--- src/rtl/div_pkg.sv ---
// Shared types for the divider result path.
package div_pkg;

  localparam int DIV_DATA_W = 16;

  typedef struct packed {
    logic [DIV_DATA_W-1:0] quo;
    logic [DIV_DATA_W-1:0] rem;
    logic                  dbz;
  } div_result_t;

endpackage

--- src/rtl/wrap_ptr.sv ---
// Modulo-DEPTH pointer with increment enable and async active-low reset.
module wrap_ptr #(
  parameter int DEPTH = 4,
  parameter int PW    = $clog2(DEPTH)
) (
  input  logic          clk,
  input  logic          rst_n,
  input  logic          i_inc,
  output logic [PW-1:0] o_ptr
);

  localparam logic [PW-1:0] LAST = PW'(DEPTH - 1);

  logic [PW-1:0] r_ptr;

  always_ff @(posedge clk or negedge rst_n) begin
    if (!rst_n) begin
      r_ptr <= '0;
    end else if (i_inc) begin
      r_ptr <= (r_ptr == LAST) ? '0 : r_ptr + 1'b1;
    end
  end

  assign o_ptr = r_ptr;

endmodule

--- src/rtl/div_result_fifo.sv ---
// Result FIFO between the divider datapath and its consumer; first-word
// fall-through read, sticky overflow when a push arrives while full.
module div_result_fifo
  import div_pkg::*;
#(
  parameter int DATA_W = DIV_DATA_W,
  parameter int DEPTH  = 4,
  parameter int PW     = $clog2(DEPTH),
  parameter int CW     = $clog2(DEPTH) + 1
) (
  input  logic              clk,
  input  logic              rst_n,
  input  logic              ld_result,
  input  logic [DATA_W-1:0] quotient_in,
  input  logic [DATA_W-1:0] remainder_in,
  input  logic              dbz_in,
  output logic              full,
  output logic              out_valid,
  input  logic              out_ready,
  output logic [DATA_W-1:0] quotient_out,
  output logic [DATA_W-1:0] remainder_out,
  output logic              dbz_out,
  output logic [CW-1:0]     count,
  output logic              overflow,
  input  logic              clr_overflow
);

  div_result_t   r_mem [DEPTH];
  logic [CW-1:0] r_count;
  logic          r_overflow;
  logic [PW-1:0] w_wr_ptr;
  logic [PW-1:0] w_rd_ptr;
  logic          w_push;
  logic          w_pop;
  div_result_t   w_head;

  assign out_valid = (r_count != '0);
  assign full      = (r_count == CW'(DEPTH));
  assign w_pop     = out_valid & out_ready;
  // A full FIFO still accepts a push when the head leaves in the same cycle.
  assign w_push    = ld_result & (~full | w_pop);

  wrap_ptr #(.DEPTH(DEPTH), .PW(PW)) u_wr_ptr (
    .clk   (clk),
    .rst_n (rst_n),
    .i_inc (w_push),
    .o_ptr (w_wr_ptr)
  );

  wrap_ptr #(.DEPTH(DEPTH), .PW(PW)) u_rd_ptr (
    .clk   (clk),
    .rst_n (rst_n),
    .i_inc (w_pop),
    .o_ptr (w_rd_ptr)
  );

  always_ff @(posedge clk or negedge rst_n) begin
    if (!rst_n) begin
      for (int i = 0; i < DEPTH; i++) begin
        r_mem[i] <= '0;
      end
    end else if (w_push) begin
      r_mem[w_wr_ptr] <= '{quo: quotient_in, rem: remainder_in, dbz: dbz_in};
    end
  end

  always_ff @(posedge clk or negedge rst_n) begin
    if (!rst_n) begin
      r_count <= '0;
    end else begin
      case ({w_push, w_pop})
        2'b10:   r_count <= r_count + 1'b1;
        2'b01:   r_count <= r_count - 1'b1;
        default: r_count <= r_count;
      endcase
    end
  end

  // Set has priority over clear so a drop is never lost.
  always_ff @(posedge clk or negedge rst_n) begin
    if (!rst_n) begin
      r_overflow <= 1'b0;
    end else if (ld_result & full & ~w_pop) begin
      r_overflow <= 1'b1;
    end else if (clr_overflow) begin
      r_overflow <= 1'b0;
    end
  end

  assign w_head        = r_mem[w_rd_ptr];
  assign quotient_out  = w_head.quo;
  assign remainder_out = w_head.rem;
  assign dbz_out       = w_head.dbz;
  assign count         = r_count;
  assign overflow      = r_overflow;

endmodule
--- config.mk ---
export PLATFORM = ihp-sg13g2
export DESIGN_NAME = div_result_fifo
export DESIGN_NICKNAME = d
export VERILOG_FILES = /design/src/rtl/div_pkg.sv /design/src/rtl/wrap_ptr.sv /design/src/rtl/div_result_fifo.sv
export SDC_FILE = /design/constraint.sdc
export NUM_CORES = 1
export LEC_CHECK = 0
export BUFFER_PORTS_ARGS = -buffer_cell sg13g2_buf_1
export CAP_MARGIN = 20
export CELL_PAD_IN_SITES_DETAIL_PLACEMENT = 0
export CELL_PAD_IN_SITES_GLOBAL_PLACEMENT = 1
export CORE_AREA = 18 18 299 190
export DETAILED_ROUTE_END_ITERATION = 12
export DIE_AREA = 0 0 317 208
export PLACE_DENSITY = 0.49
export SYNTH_ARGS = -nofsm -noshare
export SYNTH_HDL_FRONTEND = slang
export SYNTH_HIERARCHICAL = 1
export SYNTH_SLANG_ARGS = --single-unit
--- constraint.sdc ---
create_clock -name clk -period 2.45 [get_ports clk]
set_clock_uncertainty 0.1 [all_clocks]
set_input_delay 0.49 -clock clk [delete_from_list [all_inputs] [get_ports clk]]
set_output_delay 0.49 -clock clk [all_outputs]
set_load 0.005 [all_outputs]
==> results.cfg, run 1 <==
[floorplanning]
die_w_um = 317
start_util = 0.246
ioPinCount = 77
die_y_um = 208
tap_cells = 0
coreArea_um2 = 47700
row_count = 45
dieArea_um2 = 65900

[sta]
period_share = 0.849
fin_crit_ns = 2.08
slew_headroom = 0.841
drv_fanout = 1
grt_setup_unrepaired = no
setup_viol = 0
drv_slew = 0
tns_ns = 0
report.final.hold_viol_count = 0
worst_pin_slew_ns = 0.400
max_freq_mhz = 481

[layout]
antennaDiodeCount = 0
num-fill-cells = 3022
area_delta_synth_final_pct = 21.9
final_nets = 574
drive_above_1_share = 0.139
fin_area_um2 = 14300

[drt]
drtAntennaViolNets = 0
dr_wl_metal3_mm = 12.0
dr_wl_metal4_um = 36
routed.top_layer = Metal4
drc_errors = 0
wl_per_cell_um = 41.7
vias = 3520
wirelength_mm = 22.7
drt_iter0_drc = 75
firstDrtPassIters = 4
wl_metal2_mm = 10.8
vias_per_cell = 6.45

[critical_path]
arrival_ns = 1.49
crit_chain = buf_1 -> mux4_1 -> buf_1
path_common_cell = buf_1
crit_family = buffers and inverters
crit_slowest_cell = buf_1
crit_path_start_kind = register
cp_max_fo = 8
critPathCaptureType = output port
path_class = reg -> out
max_stage_delay_ns = 0.40
critPathBufInv = 2
crit_required_ns = 1.86

[synth]
yosysTopAreaCell = dfrbpq_1
synthesis.area_um2 = 11700
synth_ff_type = dfrbpq_1
ys_types = 27
synthTopCellsByCount = dfrbpq_1, mux2_1, mux4_1, buf_16, mux2_2
synthCells = 372
synth_top_area_share = 0.586
syn_nets = 410
yosys-top-cells-area = dfrbpq_1, mux2_1, mux4_1, buf_16, mux2_2
ys_warn_count = 5
ys_seq_elements = 140
synthMostInstantiatedCell = dfrbpq_1
ys_seq_area_frac = 0.586
synth.avg_cell_area_um2 = 31.5

[clock_tree]
clockBufferDepth = 3
numCtsBuffers = 49
h-tree-depth = 5
cts_tree = done
cts_root_buffer = buf_16
post_cts_resized = 0
path_clk_slew_ns = 0.02
cts.hold.buffers_added = 0
cts_setup_buffers = 0
worstSkewPairLatency_ns = 0.29
cts_sinks = 140

[global_route]
overflow = 0
grt_max_degree = 17
antenna_found_initial = 0
grt_pass1_wl_mm = 33.6
track_usage = 0.0466
grt_pass1_vias = 4213

[placed_design]
hpwl_mm = 16.8
gp_congestion = 0.480
io_buffer_count = 76
place_area_um2 = 12000

[outcome]
status = complete, but fails checks
violations = fanout limit

[power_and_ir_drop]
leakagePower_uw = 2.21
peakVddDrop_mv = 5.19
power.density_nw_per_um2 = 815

[min_path]
hp-class = reg -> reg

[job]
cap_violations = 0
[per-stage QoR]
stage | setup WS, ns | std cells | utilization | hold slack [ns] | power, µW
3_3_place_gp | 0.561 | 485 | 0.251 | 0.205 | 7830
2_1_floorplan | 0.960 | 372 | - | 0.158 | 7130
6_report | 0.370 | 546 | 0.299 | 0.202 | 11600
4_1_cts | 0.284 | 546 | 0.299 | 0.210 | 11800
3_5_place_dp | 0.558 | 485 | 0.251 | 0.203 | 7870
5_1_grt | 0.246 | 546 | 0.299 | 0.221 | 12200
[final timing paths]
path | start | endpoint | slack (ns) | cells after the start
setup / recovery | u_rd_ptr/o_ptr[0] | quotient_out[0] | 0.37 | 3
min in group asynchronous | rst_n | r_mem[90] | 0.67 | 2
setup reg to reg | count[0] | r_mem[82] | 0.93 | 5
hold / removal | u_wr_ptr/o_ptr[1] | u_wr_ptr/o_ptr[1] | 0.20 | 1
hold reg to reg | u_wr_ptr/o_ptr[1] | u_wr_ptr/o_ptr[1] | 0.20 | 1
max in group asynchronous | rst_n | r_mem[119] | 1.17 | 3
[cells by family after synthesis]
family                    synth area share
AOI/OAI and AO/OA                  0.00697
muxes                                0.314
DFF                                  0.586
buffers and inverters               0.0671
xor gates and xnor gates           0.00620
and+or+nand+nor                     0.0204
[final cells by class]
cell class              count  area [µm²]  area share
inverters                   4        21.8     0.00152
clock inverters            12        65.3     0.00457
clock buffers              49        2220       0.156
flip-flops and latches    140        6860       0.480
multi-input cells         201        4070       0.285
repair buffers            140        1040      0.0731
[flip-flops by register name, summed over array words and instances, names as in the netlist]
| signal | cells |
|---|---|
| r_mem | 132 |
| u_wr_ptr/o_ptr | 2 |
| u_rd_ptr/o_ptr | 2 |
| count | 3 |
| overflow | 1 |
[cells in the final DEF (no fill, tap or decap)]
cell type / synthesis / routed
buf_16: 13 / 49
nor3_1: 2 / 2
nand2_1: 1 / 1
and2_1: 5 / 5
nor2b_1: 2 / 2
nand2b_1: 1 / 1
a221oi_1: 1 / 1
inv_1: 4 / 16
buf_1: 6 / 128
xor2_1: 3 / 3
nor2_1: 1 / 1
mux4_1: 33 / 33
buf_4: 0 / 1
or2_1: 1 / 1
nand2_2: 2 / 2
nand3_1: 1 / 1
nor2_2: 1 / 1
o21ai_1: 4 / 4
and4_1: 4 / 4
mux2_1: 120 / 120
mux2_2: 12 / 12
dfrbpq_1: 140 / 140
a21o_1: 1 / 1
buf_2: 4 / 11
a21oi_1: 2 / 2
xnor2_1: 2 / 2
nand3b_1: 2 / 2
[routing by layer]
layer	vias up	track usage
Metal1	1879	-
Metal2	1637	0.0974
Metal3	4	0.0894
Metal4	0	0
Metal5	-	0
[power breakdown]
group | switching [µW] | internal (µW)
Sequential | 436 | 4680
Clock | 990 | 2910
Combinational | 964 | 1660
Power figures use the tool's default switching activity.
==> inputs of run 2 (changes only) <==
- PLACE_DENSITY: 0.49 -> 0.51
- clock period: 2.45 -> 1.8 ns (I/O delays scaled with it)
==> run 2 against run 1 <==
  * The flow still finishes with violations (fanout limit)
  * Flip-flop and latch count is the same
  * Non-clock buffer count unchanged
  * Final cell count unchanged
  * Wire length is 1.5% lower
  * Final area is 1.3% higher
  * Largest cell class unchanged
  * Register-to-register slack worse by 0.53 ns
  * Setup slack got worse by 0.20 ns
  * Sequential power grew 37%
  * Critical endpoint is now quotient_out[3]
==> results.cfg, run 2 (synthesis results as in run 1) <==
[outcome]
violations = fanout limit
status = complete, but fails checks

[layout]
drive_above_1_share = 0.181
largest_register_ffs = 132
final_nets = 574
regMostFlops = r_mem
area_delta_synth_final_pct = 23.5
antennaDiodeCount = 0
fin_area_um2 = 14500
num-fill-cells = 3000
layout_commonest_cell = dfrbpq_1
mostFrequentLayoutCells = dfrbpq_1, mux2_1, buf_1

[drt]
drt_iter0_drc = 118
vias_per_cell = 6.50
wirelength_mm = 22.4
drtAntennaViolNets = 0
wl_metal2_mm = 11.9
wl_per_cell_um = 41.0
dr_wl_metal3_mm = 10.5
drc_errors = 0
dr_wl_metal4_um = 15
firstDrtPassIters = 4
vias = 3548

[clock_tree]
numCtsBuffers = 49
cts_tree = done
cts_setup_buffers = 0
cts_root_buffer = buf_16
path_clk_slew_ns = 0.02
cts_sinks = 140
clockBufferDepth = 3
cts.hold.buffers_added = 0
h-tree-depth = 5
worstSkewPairLatency_ns = 0.29

[global_route]
grt_pass1_wl_mm = 33.2
track_usage = 0.0457
grt_busiest_layer = Metal2
grt_pass1_vias = 4199
grt_max_degree = 17
overflow = 0
gr-usage-metal4 = 0
metal3_usage = 0.0782
grtUsagemetal2 = 0.108
antenna_found_initial = 0

[placed_design]
io_buffer_count = 76
hpwl_mm = 16.3
place_area_um2 = 12200
gp_congestion = 0.484

[critical_path]
crit_required_ns = 1.34
crit_path_start_kind = register
critPathCaptureType = output port
cp_max_fo = 8
arrival_ns = 1.17
path_class = reg -> out

[sta]
drv_slew = 0
setup_viol = 0
tns_ns = 0
fin_crit_ns = 1.63
max_freq_mhz = 614
report.final.hold_viol_count = 0
drv_fanout = 1
grt_setup_unrepaired = no
slew_headroom = 0.906
period_share = 0.905
worst_pin_slew_ns = 0.237

[floorplanning]
ioPinCount = 77
start_util = 0.246
row_count = 45
dieArea_um2 = 65900
die_y_um = 208
tap_cells = 0
die_w_um = 317
coreArea_um2 = 47700

[power_and_ir_drop]
peakVddDrop_mv = 8.99
swShare = 0.207
p_int_uw = 12700
power.density_nw_per_um2 = 1110
power_frac_comb = 0.231
p_switching_uw = 3310
clockPowerShare = 0.333
seqPwrFrac = 0.436
leakagePower_uw = 2.21

[job]
cap_violations = 0

[min_path]
hp-class = in -> reg
run 2: cell count changes in the layout (fill, tap and decap cells not counted):
cell	delta
buf_4	+2
dfrbpq_1	-2
buf_2	+10
buf_8	+9
buf_1	-21
dfrbpq_2	+2
run 2: final timing paths:
path	start	slack (ns)	to	cells past startpoint
max	u_rd_ptr/o_ptr[0]	0.17	quotient_out[3]	3
min	clr_overflow	0.16	overflow	3
max reg2reg	count[0]	0.40	r_mem[126]	5
min reg2reg	u_wr_ptr/o_ptr[1]	0.20	u_wr_ptr/o_ptr[1]	1
max in group asynchronous	rst_n	0.79	r_mem[46]	3
min in group asynchronous	rst_n	0.33	r_mem[118]	1
run 2: area by class of cell:
class / count / area, µm² / area share
clock buffer: 49 / 2220 / 0.154
clock inverter: 12 / 65.3 / 0.00452
multi-input combinational: 201 / 4070 / 0.281
inverter: 4 / 21.8 / 0.00151
sequential: 140 / 6860 / 0.474
timing repair buffer: 140 / 1220 / 0.0846
run 2: worst max-delay path, cell delays in order (launching register included):
cell	delay, ns
dfrbpq_2	0.29
buf_2	0.22
mux4_1	0.28
buf_1	0.09
run 2: what timing repair did:
item,CTS,global route
setup endpoints to repair,5,1
gates cloned,0,0
hold endpoints to repair,0,0
gates resized for setup,1,1
run 2: per-layer routing:
layer	up-vias	part of all wire
Metal5	-	0.00013
Metal4	2	0.00067
Metal3	10	0.47
Metal2	1657	0.53
Metal1	1879	-
run 2: power groups by stage:
| stage | sequential [µW] | combinational (µW) | clock, µW |
|---|---|---|---|
| 2_1_floorplan | 6730 | 2970 | 0 |
| 3_3_place_gp | 6960 | 3790 | 0 |
| 3_5_place_dp | 7010 | 3810 | 0 |
| 4_1_cts | 7000 | 3830 | 5370 |
| 5_1_grt | 7120 | 4060 | 5510 |
| 6_report | 6980 | 3700 | 5330 |
run 2: metrics by stage:
stage	std cells	total power, µW	worst slack (ns)	utilization	hold WS (ns)
after floorplan	372	9700	0.440	-	0.158
after detailed placement	485	10800	0.183	0.255	0.194
after CTS	546	16200	0.0214	0.303	0.129
final	546	16000	0.170	0.303	0.158
after global placement	485	10800	0.215	0.255	0.201
after global routing	546	16700	0.0536	0.303	0.139
==> inputs of run 3 (changes only) <==
- PLACE_DENSITY: 0.51 -> 0.49
- clock period: 1.8 -> 2.1 ns (I/O delays scaled with it)
==> run 3 against run 2 <==
  * The run still ends with fanout limit unresolved
  * Global-route usage is 0.097 points higher
  * First-iteration DRC count shrank 18%
  * Critical endpoint is now quotient_out[11]
  * Wire length is 1.8% higher
  * Die area stayed put
  * Non-clock buffer count down 2
  * Sequential power decreased by 15%
==> results.cfg, run 3 (synthesis results as in run 1) <==
[drt]
drtAntennaViolNets = 0
wirelength_mm = 22.8
vias_per_cell = 6.66
drc_errors = 0
vias = 3624
drt_iter0_drc = 97
firstDrtPassIters = 4
wl_per_cell_um = 41.9

[layout]
final_nets = 572
regMostFlops = r_mem
mostFrequentLayoutCells = dfrbpq_1, buf_1, mux2_1
largest_register_ffs = 132
area_delta_synth_final_pct = 22.3
layout_commonest_cell = dfrbpq_1
antennaDiodeCount = 0
drive_above_1_share = 0.149

[floorplanning]
die_w_um = 317
dieArea_um2 = 65900
start_util = 0.246
coreArea_um2 = 47700
row_count = 45
die_y_um = 208
ioPinCount = 77
tap_cells = 0

[clock_tree]
numCtsBuffers = 49
cts_sinks = 140
path_clk_slew_ns = 0.02
h-tree-depth = 5
cts_setup_buffers = 0
cts.hold.buffers_added = 0
worstSkewPairLatency_ns = 0.29
cts_root_buffer = buf_16
clockBufferDepth = 3
cts_tree = done
post_cts_resized = 0

[power_and_ir_drop]
p_int_uw = 10800
peakVddDrop_mv = 5.77
power.density_nw_per_um2 = 951
swShare = 0.206
leakagePower_uw = 2.22
power_frac_comb = 0.228
clockPowerShare = 0.335
p_switching_uw = 2810
seqPwrFrac = 0.437

[min_path]
holdPathEnd = u_wr_ptr/o_ptr[1]
hp-start = u_wr_ptr/o_ptr[1]
hp-class = reg -> reg
min_path_cells = 1

[sta]
tns_ns = 0
max_freq_mhz = 545
worst_pin_slew_ns = 0.304
drv_slew = 0
fin_crit_ns = 1.83
report.final.hold_viol_count = 0
slew_headroom = 0.879
grt_setup_unrepaired = no
layout_setup_ws_ns = 0.266
setup_viol = 0
drv_fanout = 1
period_share = 0.873

[critical_path]
reg2reg_depth = 5
arrival_ns = 1.31
r2r-end = r_mem[49]
r2r_setup_slack_ns = 0.62
crit_slowest_cell = dfrbpq_1
critPathCaptureType = output port
max_stage_delay_ns = 0.33
path_class = reg -> out
cp_max_fo = 8
cp-startpoint = u_rd_ptr/o_ptr[0]
crit_chain = buf_2 -> mux4_1 -> buf_1
crit_required_ns = 1.58
crit_path_start_kind = register
rr_startpoint = count[0]

[global_route]
overflow = 0
track_usage = 0.0467
grt_max_degree = 17
grt_pass1_vias = 4297
antenna_found_initial = 0
grt_pass1_wl_mm = 33.7

[placed_design]
gp_congestion = 0.479
dpl_worst_slack_ns = 0.324
hpwl_mm = 16.9
io_buffer_count = 76

[outcome]
status = complete, but fails checks
violations = fanout limit

[job]
cap_violations = 0
==> run 3: changes by cell type in the layout (fill, tap and decap cells not counted), sizes merged <==
cell | before | now
buf | 189 | 187
==> run 3: power groups by stage <==
stage | combinational [µW] | sequential, µW | clock, µW
2_1_floorplan | 2550 | 5770 | 0
3_3_place_gp | 3200 | 5970 | 0
3_5_place_dp | 3220 | 5980 | 0
4_1_cts | 3240 | 5970 | 4610
5_1_grt | 3430 | 6070 | 4740
6_report | 3100 | 5950 | 4570
==> run 3: worst max-delay path by stage <==
| stage | end | cells past startpoint |
|---|---|---|
| after global placement | r_mem[103] | 5 |
| final | quotient_out[11] | 3 |
| after detailed placement | r_mem[49] | 5 |
| after global routing | quotient_out[13] | 3 |
| after floorplan | dbz_out | 3 |
| after CTS | quotient_out[13] | 3 |
==> run 3: per-layer routing <==
layer | GRT usage | wire length (µm) | up-vias
Metal1 | - | - | 1874
Metal3 | 0.0891 | 12200 | 2
Metal2 | 0.0984 | 10600 | 1748
Metal5 | 0 | 0 | -
Metal4 | 0 | 15 | 0
==> run 3: critical path: cells and delay by family (launching register included) <==
| family | cells | cell delay [ns] |
|---|---|---|
| buffers and inverters | 2 | 0.39 |
| DFF | 1 | 0.33 |
| muxes | 1 | 0.30 |
==> run 3: layout make-up <==
class / instances / area [µm²]
fillers: 2991 / 33400
repair buffers: 138 / 1090
clock buffers: 49 / 2220
flip-flops and latches: 140 / 6860
inverters: 4 / 21.8
multi-input cells: 201 / 4070
clock inverters: 12 / 65.3
==> run 3: metrics by stage <==
step	instance area [µm²]	hold slack (ns)	total power (µW)	std cells	utilization
global placement	12000	0.193	9160	483	0.252
floorplan	11700	0.158	8320	372	-
CTS	14300	0.193	13800	544	0.300
global route	14300	0.203	14200	544	0.300
detailed placement	12000	0.195	9200	483	0.252
finish	14300	0.199	13600	544	0.300
